## src/rtl/tick_uart_tx.sv

```systemverilog
// tick_uart_tx: counts timer tick strobes and sends each new 8-bit count
// as a UART 8N1 frame on txd. A one-deep pending flag holds a tick that
// arrives while a frame is in flight; further ticks raise overrun.
module tick_uart_tx #(
  parameter int unsigned BAUD_DIV = 4
) (
  input  logic       clk_in,
  input  logic       reset,
  input  logic       tick,
  output logic       txd,
  output logic       busy,
  output logic [7:0] count,
  output logic       overrun
);

  localparam int unsigned BW = (BAUD_DIV > 1) ? $clog2(BAUD_DIV) : 1;
  localparam logic [BW-1:0] BAUD_LAST = BW'(BAUD_DIV - 1);

  typedef enum logic [1:0] {
    S_IDLE,
    S_START,
    S_DATA,
    S_STOP
  } state_t;

  state_t        state;
  logic          pending;
  logic [BW-1:0] baud_cnt;
  logic [2:0]    bit_idx;
  logic [7:0]    shreg;

  logic [7:0]    count_next;
  logic          bit_end;

  // Post-increment count and end-of-bit-period detect
  always_comb begin
    count_next = count + {7'd0, tick};
    bit_end    = (baud_cnt == BAUD_LAST);
  end

  // Tick counter, pending/overrun tracking and the frame state machine
  always_ff @(posedge clk_in or negedge reset) begin
    if (!reset) begin
      state    <= S_IDLE;
      txd      <= 1'b1;
      busy     <= 1'b0;
      count    <= '0;
      overrun  <= 1'b0;
      pending  <= 1'b0;
      baud_cnt <= '0;
      bit_idx  <= '0;
      shreg    <= '0;
    end else begin
      count   <= count_next;
      // A tick while a frame is running and one is already queued is lost
      overrun <= tick && (state != S_IDLE) && pending;

      case (state)
        S_IDLE: begin
          if (tick) begin
            shreg    <= count_next;
            state    <= S_START;
            busy     <= 1'b1;
            txd      <= 1'b0;
            baud_cnt <= '0;
          end
        end

        S_START: begin
          if (tick) pending <= 1'b1;
          if (bit_end) begin
            baud_cnt <= '0;
            bit_idx  <= '0;
            state    <= S_DATA;
            txd      <= shreg[0];
          end else begin
            baud_cnt <= baud_cnt + BW'(1);
          end
        end

        S_DATA: begin
          if (tick) pending <= 1'b1;
          if (bit_end) begin
            baud_cnt <= '0;
            if (bit_idx == 3'd7) begin
              state <= S_STOP;
              txd   <= 1'b1;
            end else begin
              bit_idx <= bit_idx + 3'd1;
              txd     <= shreg[bit_idx + 3'd1];
            end
          end else begin
            baud_cnt <= baud_cnt + BW'(1);
          end
        end

        S_STOP: begin
          if (bit_end) begin
            baud_cnt <= '0;
            pending  <= 1'b0;
            // A tick on this very edge is treated as pending; the frame
            // payload is the post-increment count either way.
            if (pending || tick) begin
              shreg <= count_next;
              state <= S_START;
              txd   <= 1'b0;
            end else begin
              state <= S_IDLE;
              busy  <= 1'b0;
            end
          end else begin
            baud_cnt <= baud_cnt + BW'(1);
            if (tick) pending <= 1'b1;
          end
        end

        default: begin
          state <= S_IDLE;
          txd   <= 1'b1;
          busy  <= 1'b0;
        end
      endcase
    end
  end

endmodule
```

## config.mk

```make
export PLATFORM = asap7
export DESIGN_NAME = tick_uart_tx
export DESIGN_NICKNAME = d
export VERILOG_FILES = /design/src/rtl/tick_uart_tx.sv
export SDC_FILE = /design/constraint.sdc
export NUM_CORES = 1
export LEC_CHECK = 0
export BUFFER_PORTS_ARGS = -buffer_cell BUFx2_ASAP7_75t_R
export CAP_MARGIN = 0
export CORE_UTILIZATION = 55
export CORNER = BC
export CTS_BUF_LIST = BUFx4_ASAP7_75t_R BUFx8_ASAP7_75t_R
export CTS_CLUSTER_SIZE = 10
export DETAILED_ROUTE_END_ITERATION = 12
export GPL_ROUTABILITY_DRIVEN = 0
export GPL_TIMING_DRIVEN = 0
export PLACE_DENSITY = 0.76
export SLEW_MARGIN = 10
export SYNTH_ARGS = -nofsm -noshare
export SYNTH_HDL_FRONTEND = slang
export SYNTH_SLANG_ARGS = --single-unit
```

## constraint.sdc

```tcl
# times in ps, capacitances in fF
create_clock -name clk_in -period 175 [get_ports clk_in]
set_input_delay 35 -clock clk_in [delete_from_list [all_inputs] [get_ports clk_in]]
set_output_delay 35 -clock clk_in [all_outputs]
set_load 3 [all_outputs]
```

## asap7_excerpts/config.mk

```make
# From asap7/config.mk (excerpt)
# The design's config.mk overrides what is set with ?=.
export DONT_USE_CELLS          = *x1p*_ASAP7* *xp*_ASAP7*
export DONT_USE_CELLS          += SDF* ICG*
export PLACE_DENSITY ?= 0.60
export MIN_ROUTING_LAYER       ?= M2
export MIN_CLK_ROUTING_LAYER   ?= M4
export MAX_ROUTING_LAYER       ?= M7
```

## asap7_excerpts/tech.lef

```lef
# From asap7/lef/asap7_tech_1x_201209.lef (excerpt)
LAYER M2
  TYPE ROUTING ;
  DIRECTION HORIZONTAL ;
  WIDTH 0.018 ;
  PITCH 0.045 0.036 ;
END M2
LAYER M3
  TYPE ROUTING ;
  DIRECTION VERTICAL ;
  PITCH 0.036 ;
  WIDTH 0.018 ;
END M3
LAYER M4
  TYPE ROUTING ;
  DIRECTION HORIZONTAL ;
  PITCH 0.048 ;
  WIDTH 0.024 ;
END M4
LAYER M5
  TYPE ROUTING ;
  DIRECTION VERTICAL ;
  PITCH 0.048 ;
  WIDTH 0.024 ;
END M5
LAYER M6
  TYPE ROUTING ;
  DIRECTION HORIZONTAL ;
  PITCH 0.064 ;
  WIDTH 0.032 ;
END M6
LAYER M7
  TYPE ROUTING ;
  DIRECTION VERTICAL ;
  PITCH 0.064 ;
  WIDTH 0.032 ;
  TYPE ROUTING ;
  DIRECTION VERTICAL ;
END M7
# From asap7/lef/asap7sc7p5t_28_R_1x_220121a.lef (excerpt)
SITE asap7sc7p5t
  CLASS CORE ;
  SIZE 0.054 BY 0.270 ;
END asap7sc7p5t
```

## asap7_excerpts/setRC.tcl

```tcl
# From asap7/setRC.tcl (excerpt)
# Resistance in kohm and capacitance in fF, per um of wire. Final timing uses extracted values instead.
set_layer_rc -layer M2 -resistance 4.62311E-02 -capacitance 1.84542E-01
set_layer_rc -layer M3 -resistance 3.63251E-02 -capacitance 1.53955E-01
set_layer_rc -layer M4 -resistance 2.03083E-02 -capacitance 1.89434E-01
set_layer_rc -layer M5 -resistance 1.93005E-02 -capacitance 1.71593E-01
set_layer_rc -layer M6 -resistance 1.18619E-02 -capacitance 1.76146E-01
set_layer_rc -layer M7 -resistance 1.25311E-02 -capacitance 1.47030E-01
set_wire_rc -signal -resistance 3.23151E-02 -capacitance 1.73323E-01
set_wire_rc -clock -resistance 5.13971E-02 -capacitance 1.44549E-01
```

## asap7_excerpts/cells.lib

```liberty
/* Excerpt of the cell library that the flow read, with its values unchanged. Cells: for some kinds
   of gate, the type with the most instances after synthesis (run 1). Some cells of the worst setup
   path after synthesis (run 1) are included. Delay tables are given for some arcs of that path.
   Further tables are examples, with their first few index points only. All files have the units and
   conditions of the first. Everything else is left out. */
/* asap7/lib/NLDM/asap7sc7p5t_AO_RVT_FF_nldm_211120.lib.gz */
library (asap7sc7p5t_AO_RVT_FF_nldm_211120) {
  delay_model : table_lookup;
  capacitive_load_unit (1,ff);
  leakage_power_unit : "1pW";
  time_unit : "1ps";
  voltage_unit : "1V";
  input_threshold_pct_fall : 50;
  input_threshold_pct_rise : 50;
  nom_temperature : 0;
  nom_voltage : 0.77;
  output_threshold_pct_fall : 50;
  output_threshold_pct_rise : 50;
  slew_lower_threshold_pct_fall : 10;
  slew_lower_threshold_pct_rise : 10;
  slew_upper_threshold_pct_fall : 90;
  slew_upper_threshold_pct_rise : 90;
  operating_conditions (PVT_0P77V_0C) {
    process : 1;
    temperature : 0;
    voltage : 0.77;
  }
  power_lut_template (power_template_7x7_x1) {
    variable_1 : input_transition_time;
    variable_2 : total_output_net_capacitance;
  }
  cell (AO21x1_ASAP7_75t_R) {
    area : 0.08748;
    leakage_power () {
      value : 82.0151;
    }
    pin (Y) {
      direction : output;
      function : "(A1 * A2) + (B)";
      internal_power () {
        related_pin : "B";
        when : "(!A1 * !A2)";
        rise_power (power_template_7x7_x1) {
          index_1 ("5, 10, 20");
          index_2 ("0.72, 1.44, 2.88");
          values ( \
            "0.124563, 0.130423, 0.135505", \
            "0.118582, 0.123404, 0.128664", \
            "0.11508, 0.119451, 0.125006" \
          );
        }
      }
    }
    pin (A1) {
      direction : input;
      capacitance : 0.620008;
    }
    pin (A2) {
      direction : input;
      capacitance : 0.634173;
    }
    pin (B) {
      direction : input;
      capacitance : 0.634463;
    }
  }
}
/* asap7/lib/NLDM/asap7sc7p5t_INVBUF_RVT_FF_nldm_220122.lib.gz */
library (asap7sc7p5t_INVBUF_RVT_FF_nldm_211120) {
  lu_table_template (delay_template_7x7_x1) {
    variable_1 : input_net_transition;
    variable_2 : total_output_net_capacitance;
  }
  cell (INVx1_ASAP7_75t_R) {
    area : 0.04374;
    leakage_power () {
      value : 32.6162;
    }
    pin (Y) {
      direction : output;
      function : "!A";
      timing () {
        related_pin : "A";
        timing_sense : negative_unate;
        timing_type : combinational;
        cell_fall (delay_template_7x7_x1) {
          index_1 ("5, 10, 20, 40, 80, 160, 320");
          index_2 ("0.72, 1.44, 2.88, 5.76, 11.52, 23.04, 46.08");
          values ( \
            "4.69356, 6.37879, 9.72935, 16.3992, 29.7051, 56.2699, 109.458", \
            "5.91043, 7.93671, 11.3697, 17.9746, 31.2557, 57.8164, 110.967", \
            "7.4414, 10.1602, 14.3589, 21.2492, 34.4354, 61.0358, 114.182", \
            "9.35102, 13.0167, 18.6943, 27.2499, 40.9069, 67.4718, 120.526", \
            "11.6061, 16.525, 24.021, 35.6269, 53.035, 80.1167, 133.667", \
            "14.0438, 20.6049, 30.6629, 45.8437, 69.4384, 104.651, 159.314", \
            "15.9662, 24.7547, 38.2493, 58.9832, 90.5531, 137.12, 207.424" \
          );
        }
      }
    }
    pin (A) {
      direction : input;
      capacitance : 0.683716;
    }
  }
}
/* asap7/lib/NLDM/asap7sc7p5t_SIMPLE_RVT_FF_nldm_211120.lib.gz */
library (asap7sc7p5t_SIMPLE_RVT_FF_nldm_250407) {
  lu_table_template (delay_template_7x7) {
    variable_1 : input_net_transition;
    variable_2 : total_output_net_capacitance;
  }
  cell (AND2x2_ASAP7_75t_R) {
    area : 0.08748;
    pin (Y) {
      direction : output;
      function : "(A * B)";
      timing () {
        related_pin : "A";
        timing_sense : positive_unate;
        timing_type : combinational;
        cell_fall (delay_template_7x7) {
          index_1 ("5, 10, 20, 40, 80, 160, 320");
          index_2 ("1.44, 2.88, 5.76, 11.52, 23.04, 46.08, 92.16");
          values ( \
            "14.7889, 17.0451, 20.8803, 27.86, 41.3652, 68.1907, 121.715", \
            "16.4898, 18.7461, 22.5859, 29.5735, 43.0813, 69.8785, 123.438", \
            "19.8157, 22.0731, 25.917, 32.9184, 46.4411, 73.2667, 126.787", \
            "25.0816, 27.4386, 31.3662, 38.4146, 51.9648, 78.7589, 132.277", \
            "32.54, 35.0937, 39.1746, 46.3279, 59.9448, 86.7175, 140.217", \
            "43.3031, 46.1448, 50.5439, 57.8752, 71.442, 98.2539, 151.8", \
            "59.4116, 62.6412, 67.507, 75.2738, 89.032, 115.719, 169.205" \
          );
        }
      }
    }
    pin (A) {
      direction : input;
      capacitance : 0.565527;
    }
    pin (B) {
      direction : input;
      capacitance : 0.577011;
    }
  }
  cell (NOR2x1_ASAP7_75t_R) {
    area : 0.08748;
    cell_leakage_power : 45.8729;
    leakage_power () {
      value : 45.8729;
    }
    pin (Y) {
      direction : output;
      function : "(!A * !B)";
    }
    pin (A) {
      direction : input;
      capacitance : 1.08944;
    }
    pin (B) {
      direction : input;
      capacitance : 1.10419;
    }
  }
}
/* asap7/lib/NLDM/asap7sc7p5t_SEQ_RVT_FF_nldm_220123.lib */
library (asap7sc7p5t_SEQ_RVT_FF_nldm_220123) {
  power_lut_template (passive_power_template_7x1) {
    variable_1 : input_transition_time;
  }
  cell (DFFASRHQNx1_ASAP7_75t_R) {
    area : 0.37908;
    leakage_power () {
      value : 190.671;
    }
    pin (QN) {
      direction : output;
      function : "IQN";
    }
    pin (CLK) {
      direction : input;
      capacitance : 0.503152;
      internal_power () {
        when : "(!D * !RESETN * !SETN * !QN)";
        rise_power (passive_power_template_7x1) {
          index_1 ("5, 10, 20");
          values ( \
            "0.3345, 0.32966, 0.324972" \
          );
        }
      }
    }
    pin (D) {
      direction : input;
      capacitance : 0.623429;
    }
    pin (RESETN) {
      direction : input;
      capacitance : 0.802909;
    }
    pin (SETN) {
      direction : input;
      capacitance : 1.16446;
    }
    ff (IQN,IQNN) {
      clear : "!SETN";
      clocked_on : "CLK";
      next_state : "!D";
      preset : "!RESETN";
    }
  }
}
```

The excerpt's cells in the synthesized netlist (run 1):

Instances and area
* DFFASRHQNx1: count 27, total area 10.235 sq um
* INVx1: count 18, total area 0.787 sq um
* AO21x1: count 16, total area 1.400 sq um
* NOR2x1: count 10, total area 0.875 sq um
* AND2x2: count 8, total area 0.700 sq um
* types not in the excerpt (28): count 63, total area 7.130 sq um
* total: count 142, total area 21.126 sq um

Cell delays on the worst setup path before layout (run 1):

No wires, ideal clock.

* kind: register to register
* launch clock arrival: 0.0 ps

Arcs
* DFFASRHQNx1: timing arc CLK -> QN, transitions rise -> rise, input slew 0.0 ps, fanout 4, output load 2.86 fF, cell delay 44.7 ps, output arrival 44.7 ps
* INVx1: timing arc A -> Y, transitions rise -> fall, input slew 27.3 ps, fanout 6, output load 4.32 fF, cell delay 19.7 ps, output arrival 64.4 ps
* AND2x2: timing arc A -> Y, transitions fall -> fall, input slew 26.3 ps, fanout 4, output load 2.74 fF, cell delay 23.5 ps, output arrival 87.9 ps
* AO32x1: timing arc B1 -> Y, transitions fall -> fall, input slew 10.8 ps, fanout 1, output load 1.09 fF, cell delay 23.2 ps, output arrival 111.1 ps
* BUFx4f: timing arc A -> Y, transitions fall -> fall, input slew 10.6 ps, fanout 7, output load 7.94 fF, cell delay 18.3 ps, output arrival 129.5 ps
* BUFx6f: timing arc A -> Y, transitions fall -> fall, input slew 13.2 ps, fanout 10, output load 7.28 fF, cell delay 16.7 ps, output arrival 146.2 ps
* NOR2x1: timing arc B -> Y, transitions fall -> rise, input slew 9.7 ps, fanout 1, output load 0.63 fF, cell delay 7.0 ps, output arrival 153.2 ps
* AO21x2: timing arc B -> Y, transitions rise -> rise, input slew 9.5 ps, fanout 1, output load 0.62 fF, cell delay 12.0 ps, output arrival 165.1 ps

* arrival: 165.1 ps
* data required time: 160.4 ps
* setup slack: -4.8 ps

==> impl_metrics.json, run 1 <==
{
  "cpMostUsedCell": "BUFx6f",
  "hold_path.class": "in2async",
  "ys_ff_latch": 27,
  "top_level_ports": 14,
  "crit_path_start": "baud_cnt[0]",
  "rows": 22,
  "cp.buffers_inverters": 3,
  "synth_top_area_share": 0.484,
  "endpoint_kind": "register",
  "synth.most_common_cell": "DFFASRHQNx1",
  "fin_ws_ps": 2.69,
  "wl_um": 354,
  "finalClockSkew_ps": 3.72,
  "hold_viol_final": 0,
  "vias": 1436,
  "ys_async_sr_fraction": 1.00,
  "rsz0062_at_grt": "true",
  "cts_buffers": 3,
  "drc": 0,
  "critical_path.cell_chain": "BUFx6f, NOR2x2, AND2x4, AO32x1, BUFx6f, BUFx6f, NOR2x1, AO21x1",
  "dr.pass1.iters": 2,
  "crit_path_start_kind": "register",
  "yosysTopAreaCell": "DFFASRHQNx1",
  "dpl_cell_area_um2": 24.6,
  "rr_startpoint": "baud_cnt[0]",
  "synth_cells": 142,
  "path_class": "reg2reg",
  "wire_per_inst_um": 1.47,
  "synth_area_per_cell_um2": 0.149,
  "tritoncts": "done",
  "start_util": 0.578,
  "num-fill-cells": 192,
  "final_design_area_no_fill_um2": 26.4,
  "clkSlewWorstSetupHoldPaths_ps": 23,
  "period_share": 0.985,
  "cts_root_buf": "BUFx4",
  "fmax_mhz": 5800,
  "critPathMaxFanout": 4,
  "status": "complete, no violations",
  "drt-vias-per-instance": 5.96,
  "cp.required_ps": 203,
  "relSlewSlack": 0.715,
  "core-area_um2": 36.6,
  "synth_flop_cell": "DFFASRHQNx1",
  "drv_cap": 0,
  "grt_util_all_layers": 0.0662,
  "syn_to_final_growth_pct": 24.9,
  "grt_pass1_vias": 1297,
  "die_h_um": 8.20,
  "worst_skew_pair.late_latency_ps": 42,
  "critPathMaxStageDelay_ps": 45,
  "grt_max_degree": 28,
  "dp_worst_setup_slack_ps": -8.24,
  "hpwl_um": 258,
  "htreeDepth": 1,
  "synth_area_um2": 21.1,
  "drtIter0Drc": 46,
  "yosysSeqAreaShare": 0.484,
  "cts_sinks": 27,
  "worst_pin_slew_ps": 91.0,
  "synth_warnings": 1,
  "ir_drop_mv": 15.0,
  "dieWidth_um": 8.20,
  "drive_gt1_frac": 0.365,
  "fin_nets": 201,
  "synthTopCellsByCount": "27 x DFFASRHQNx1, 18 x INVx1, 16 x AO21x1",
  "critPathTopFamily": "flip-flops",
  "die-area_um2": 67.2,
  "antenna_left": 0,
  "num_antenna_cells": 0,
  "crit_slowest_cell": "DFFASRHQNx1",
  "clk_path_buf_depth": 2,
  "arrival_ps": 200,
  "p_leak_uw": 0.0136,
  "grt_pass1_wl_um": 575,
  "power.density_mw_per_mm2": 50400,
  "setup_viol": 0,
  "fin_crit_ps": 172,
  "grt-ovfl-total": 0,
  "yosysUniqueCellTypes": 33,
  "portBuffers": 13,
  "slew_violations": 0,
  "ys_top_cells_by_area": "DFFASRHQNx1 48%, AO21x1 6.6%, XNOR2x2 5.3%"
}
==> final timing paths <==
check                           end  slack [ps]  depth (start not counted)
setup / recovery           shreg[4]           3                          8
hold / removal             state[0]           2                          1
setup reg to reg           shreg[4]           3                          8
hold reg to reg            count[7]          44                          2
max in group asynchronous       txd         136                          1
min in group clk_in        count[2]          31                          4
==> cell usage in the layout, fill, tap and decap left out, types with 3 or more instances in the layout <==
cell type     n
DFFASRHQNx1  27
TIEHIx1      27
INVx1        16
AO21x1       16
BUFx2        14
BUFx3        14
NOR2x1       10
XNOR2x2       7
AND2x2        7
OA21x2        7
NAND2x1       6
OR4x1         4
BUFx6f        4
BUFx4         4
INVx2         3
OR3x1         3
AOI21x1       3
==> report_power, final <==
group	switching, uW	internal [uW]	total [uW]
combinational	353	401	754
sequential	75.1	381	456
clock	73.9	45.5	119
==> per-stage QoR <==
| step | TNS [ps] | util | hold WS, ps | power [uW] | std cells |
|---|---|---|---|---|---|
| 2_1_floorplan | 0 | - | 9.21 | 1030 | 168 |
| 3_3_place_gp | -14.5 | 0.672 | 43.9 | 1130 | 225 |
| 3_5_place_dp | -22.2 | 0.672 | 44.6 | 1140 | 225 |
| 4_1_cts | 0 | 0.705 | 5.50 | 1300 | 236 |
| 5_1_grt | -2.71 | 0.722 | 5.73 | 1370 | 241 |
| 6_report | 0 | 0.722 | 1.85 | 1330 | 241 |
==> repair_timing <==
action / in CTS / in global routing
setup buffers: 7 / 5
endpoints found under the setup margin: 9 / 10
gates resized for setup: 3 / 4
pin swaps: 0 / 2
hold buffers: 0 / 0
gates cloned: 0 / 1
==> routing by layer <==
layer / vias up / wire length [um] / global-route usage
M7: - / 0 / 0
M4: 13 / 29 / 0.0129
M2: 792 / 129 / 0.153
M6: 0 / 0 / 0
M5: 0 / 6 / 0.0142
M3: 77 / 189 / 0.142
M1: 554 / - / -
==> logic make-up after synthesis <==
| group | count (synthesis) | share of synthesized area |
|---|---|---|
| buffers and inverters | 28 | 0.0794 |
| flip-flops | 27 | 0.484 |
| AND/OR/NAND/NOR | 41 | 0.181 |
| XOR/XNOR | 8 | 0.0614 |
| AO/OA/AOI/OAI | 37 | 0.192 |
| other | 1 | 0.00207 |
==> worst register-to-register path, stage delays in order (launching register included) <==
cell	delay [ps]
DFFASRHQNx1	45
BUFx6f	15
NOR2x2	9
AND2x4	17
AO32x1	24
BUFx6f	16
BUFx6f	14
NOR2x1	7
AO21x1	12
==> final cells by class <==
cell class	count	area [um^2]	share of cell area
Clock buffer	3	0.306	0.0116
Buffer	8	0.977	0.0370
Inverter	19	0.875	0.0331
Timing Repair Buffer	26	2.22	0.0840
Tap cell	44	1.28	0.0486
Multi-Input combinational cell	86	9.23	0.350
Sequential cell	27	10.2	0.388
Tie cell	27	1.18	0.0448
Clock inverter	1	0.0875	0.00331
==> state kept, by name, summed over array words and instances, names as in the netlist <==
signal and flops:
state 2, txd 1, shreg 8, busy 1, pending 1, overrun 1
baud_cnt 2, bit_idx 3, count 8
Note: power is estimated with default switching activity, not from simulation.
==> inputs of run 2 (changes only) <==
Settings changed: HOLD_SLACK_MARGIN set to 6.0.
==> impl_metrics.json, run 2 (synthesis gave the netlist of run 1 again) <==
{
  "endpoint_kind": "register",
  "r2r_cells": 8,
  "hold_path.class": "in2async",
  "total_power_uw": 1330,
  "p_switching_uw": 503,
  "worst_pin_slew_ps": 91.1,
  "syn_to_final_growth_pct": 25.3,
  "top_level_ports": 14,
  "num-fill-cells": 192,
  "p_seq_frac": 0.343,
  "power.density_mw_per_mm2": 50300,
  "worst_skew_pair.late_latency_ps": 41,
  "critPathMaxStageDelay_ps": 45,
  "start_util": 0.578,
  "crit_path_start": "baud_cnt[0]",
  "reg2reg_slack_ps": 3,
  "cts_sinks": 27,
  "fin_nets": 202,
  "final_core_util": 0.724,
  "switching_share": 0.378,
  "finalClockSkew_ps": 3.71,
  "vias": 1442,
  "cts_root_buf": "BUFx4",
  "p_leak_uw": 0.0136,
  "dr.pass1.iters": 2,
  "drc": 0,
  "fin_crit_ps": 172,
  "core-area_um2": 36.6,
  "rsz0062_at_grt": "true",
  "seq_area_um2": 10.2,
  "cp.required_ps": 203,
  "fmax_mhz": 5800,
  "drv_cap": 0,
  "path_class": "reg2reg",
  "reg_top3": "count (8), shreg (8), bit_idx (3)",
  "cp.buffers_inverters": 3,
  "crit_path_start_kind": "register",
  "crit_path_end": "shreg[4]",
  "internal_power_uw": 828,
  "grt_pass1_wl_um": 576,
  "clk_path_buf_depth": 2,
  "ir_drop_mv": 15.0,
  "clkSlewWorstSetupHoldPaths_ps": 23,
  "hpwl_um": 258,
  "placed_cells": 225,
  "critPathTopFamily": "flip-flops",
  "rr_startpoint": "baud_cnt[0]",
  "grt-ovfl-total": 0,
  "hold_viol_final": 0,
  "wl_um": 355,
  "slew_violations": 0,
  "drt-vias-per-instance": 5.96,
  "worst_hold_slack_ps": 13.3,
  "p_clk_frac": 0.090,
  "dieWidth_um": 8.20,
  "relSlewSlack": 0.715,
  "die_h_um": 8.20,
  "grt_max_degree": 28,
  "multi_input_area_um2": 9.23,
  "htreeDepth": 1,
  "cts_buffers": 3,
  "r2r_end": "shreg[4]",
  "combinationalPowerShare": 0.568,
  "die-area_um2": 67.2,
  "critPathMaxFanout": 4,
  "status": "complete, no violations",
  "tritoncts": "done",
  "wire_per_inst_um": 1.47,
  "period_share": 0.985,
  "finalNonFillerCells": 242,
  "portBuffers": 13,
  "setup_tns_ps": 0,
  "crit_cells": 8,
  "arrival_ps": 200,
  "critical_path.cell_chain": "BUFx6f, NOR2x2, AND2x4, AO32x1, BUFx6f, BUFx6f, NOR2x1, AO21x1",
  "setup_viol": 0,
  "grt_util_all_layers": 0.0662,
  "grt_pass1_vias": 1300,
  "drtIter0Drc": 40,
  "drive_gt1_frac": 0.369,
  "crit_slowest_cell": "DFFASRHQNx1",
  "final_cell_mix": "27 x DFFASRHQNx1, 27 x TIEHIx1, 16 x INVx1, 16 x AO21x1, 15 x BUFx2",
  "num_antenna_cells": 0,
  "cpMostUsedCell": "BUFx6f",
  "antenna_left": 0,
  "rows": 22
}
[run 2: cell count changes in the layout (fill, tap and decap cells not counted), sizes merged]
cell  delta
BUF      +1
[run 2: routing by layer]
metal,wire length [um],share of wire,track usage
M2,130,0.37,0.152
M3,189,0.53,0.142
M4,29,0.082,0.0135
M5,6,0.017,0.0142
M6,0,0,0
M7,0,0,0
[run 2: per-stage QoR]
step	worst slack [ps]	instance area (um^2)
after global routing	-0.936	26.5
after floorplan	1.61	22.3
after CTS	0.158	25.9
after global placement	-7.59	24.6
after detailed placement	-8.24	24.6
final	2.55	26.5
[run 2: what timing repair did]
action,in CTS,in global routing
setup buffers,7,5
hold buffers,1,0
pin swaps,0,2
endpoints found under the hold margin,4,0
gates cloned,0,1
setup endpoints to repair,9,10
gates resized for setup,3,4
[run 2: worst min path at each step]
stage | end | startpoint
2_1_floorplan | txd | reset
3_3_place_gp | count[7] | count[7]
3_5_place_dp | count[7] | count[7]
4_1_cts | bit_idx[0] | reset
5_1_grt | state[0] | reset
6_report | state[0] | reset
[run 2: power groups by stage]
stage | Clock [uW] | Sequential, uW | Combinational [uW]
finish | 119 | 456 | 755
global route | 126 | 463 | 785
CTS | 120 | 456 | 724
detailed placement | 0 | 469 | 667
global placement | 0 | 467 | 659
floorplan | 0 | 458 | 570
[run 2: cell type report]
class | instances | area share
plain buffers | 8 | 0.0369
clock buffers | 3 | 0.0116
clock inverters | 1 | 0.00331
inverters | 19 | 0.0331
multi-input cells | 86 | 0.349
flip-flops and latches | 27 | 0.387
well taps | 44 | 0.0485
tie cells | 27 | 0.0446
repair buffers | 27 | 0.0865
==> inputs of run 3 (changes only) <==
Settings changed: CORE_MARGIN set to 1.2.
==> impl_metrics.json, run 3 (synthesis gave the netlist of run 1 again) <==
{
  "status": "complete, no violations",
  "cts_buffers": 3,
  "ir_drop_mv": 14.6,
  "dpl_cell_area_um2": 24.6,
  "grtUsagem4": 0.0120,
  "num_antenna_cells": 0,
  "relSlewSlack": 0.720,
  "crit_path_start_kind": "register",
  "wl_um": 351,
  "core-area_um2": 36.2,
  "critPathMaxFanout": 10,
  "cts_sinks": 27,
  "slew_violations": 0,
  "crit_slowest_cell": "DFFASRHQNx1",
  "hpwl_um": 254,
  "start_util": 0.583,
  "grt_pass1_vias": 1350,
  "drive_gt1_frac": 0.359,
  "wire_per_inst_um": 1.47,
  "grt_util_all_layers": 0.0595,
  "clk_path_buf_depth": 2,
  "worst_pin_slew_ps": 89.8,
  "grt-ovfl-total": 0,
  "die-area_um2": 73.9,
  "arrival_ps": 202,
  "rows": 22,
  "path_class": "reg2reg",
  "final_cell_mix": "27 x DFFASRHQNx1, 27 x TIEHIx1, 16 x INVx1, 16 x AO21x1, 15 x BUFx2",
  "multi_input_area_um2": 9.23,
  "cp.required_ps": 205,
  "final_design_area_no_fill_um2": 26.2,
  "seq_area_um2": 10.2,
  "hold_viol_final": 0,
  "clkSlewWorstSetupHoldPaths_ps": 21,
  "antenna_left": 0,
  "num-fill-cells": 189,
  "drtIter0Drc": 18,
  "grt_max_degree": 28,
  "finalClockSkew_ps": 2.34,
  "vias": 1442,
  "endpoint_kind": "register",
  "worst_skew_pair.late_latency_ps": 41,
  "die_h_um": 8.60,
  "hold_path.class": "in2async",
  "critical_path.cell_chain": "BUFx3, NAND2x1, OR2x2, OA211x2, OA21x2, AOI21x1",
  "grtUsagem3": 0.125,
  "use_m2": 0.133,
  "placed_cells": 225,
  "drt-vias-per-instance": 6.03,
  "power.density_mw_per_mm2": 50300,
  "dr.pass1.iters": 2,
  "reg_top3": "count (8), shreg (8), bit_idx (3)",
  "drc": 0,
  "cts.hold.buffers_added": 0,
  "portBuffers": 13,
  "finalNonFillerCells": 239,
  "fin_nets": 199,
  "dieWidth_um": 8.60,
  "top_usage_layer": "M2",
  "p_leak_uw": 0.0133,
  "grt_pass1_wl_um": 590,
  "fin_crit_ps": 172,
  "htreeDepth": 1,
  "fmax_mhz": 5810,
  "critPathMaxStageDelay_ps": 45,
  "top_level_ports": 14,
  "setup_viol": 0,
  "drv_cap": 0,
  "syn_to_final_growth_pct": 23.8,
  "rsz0062_at_grt": "true",
  "cts_root_buf": "BUFx4",
  "period_share": 0.983,
  "tritoncts": "done"
}
[run 3: changes by cell type in the layout (fill, tap and decap cells not counted)]
cell   previous run  this run
INVx2             3         4
BUFx4             4         3
INVx4             1         0
BUFx3            14        12
[run 3: worst max-delay path, delay by kind of cell (launching register included)]
family                 cells  cell delay, ps
flip-flops                 1              45
buffers and inverters      1              23
AND/OR/NAND/NOR            2              38
AO/OA/AOI/OAI              3              53
[run 3: worst paths after layout]
| check | startpoint | endpoint | slack, ps | depth (start not counted) |
|---|---|---|---|---|
| worst max-delay path | state[1] | txd | 3 | 6 |
| worst min-delay path | reset | bit_idx[0] | 5 | 1 |
| worst min register to register | count[7] | count[7] | 44 | 2 |
| max in group asynchronous | reset | txd | 133 | 1 |
| min in group clk_in | tick | count[2] | 33 | 4 |
| worst max register to register | state[1] | txd | 3 | 6 |
[run 3: area by class of cell]
type,count,share of cell area
timing repair buffer,23,0.0741
multi-input combinational,86,0.353
inverter,19,0.0334
sequential,27,0.391
clock inverter,1,0.00223
clock buffer,3,0.0117
tie,27,0.0452
buffer,9,0.0401
tap,44,0.0491
[run 3: through the flow]
step | total power [uW] | util | setup WS [ps] | hold WS (ps) | TNS (ps)
after floorplan | 1030 | - | 1.61 | 9.21 | 0
after global placement | 1130 | 0.678 | -7.57 | 43.9 | -14.5
after detailed placement | 1140 | 0.678 | -7.80 | 44.1 | -18.7
after CTS | 1290 | 0.708 | 0.191 | 6.06 | 0
after global routing | 1360 | 0.722 | -1.03 | 7.55 | -1.03
final | 1320 | 0.722 | 3.02 | 4.57 | 0
[run 3: metal layers]
metal  vias to the layer above  routed length (um)
M5                           0                  10
M1                         551                   -
M4                          15                  22
M6                           0                   0
M2                         808                 135
M7                           -                   0
M3                          68                 182
[run 3: power breakdown]
group	internal, uW	switching, uW
sequential	381	78.1
clock	43.5	69.9
combinational	393	349
total	818	497
[run 3: what timing repair did]
action,in CTS,in global routing
resized for setup,2,4
pin swaps,1,1
setup buffers,6,4
endpoints found under the setup margin,9,10
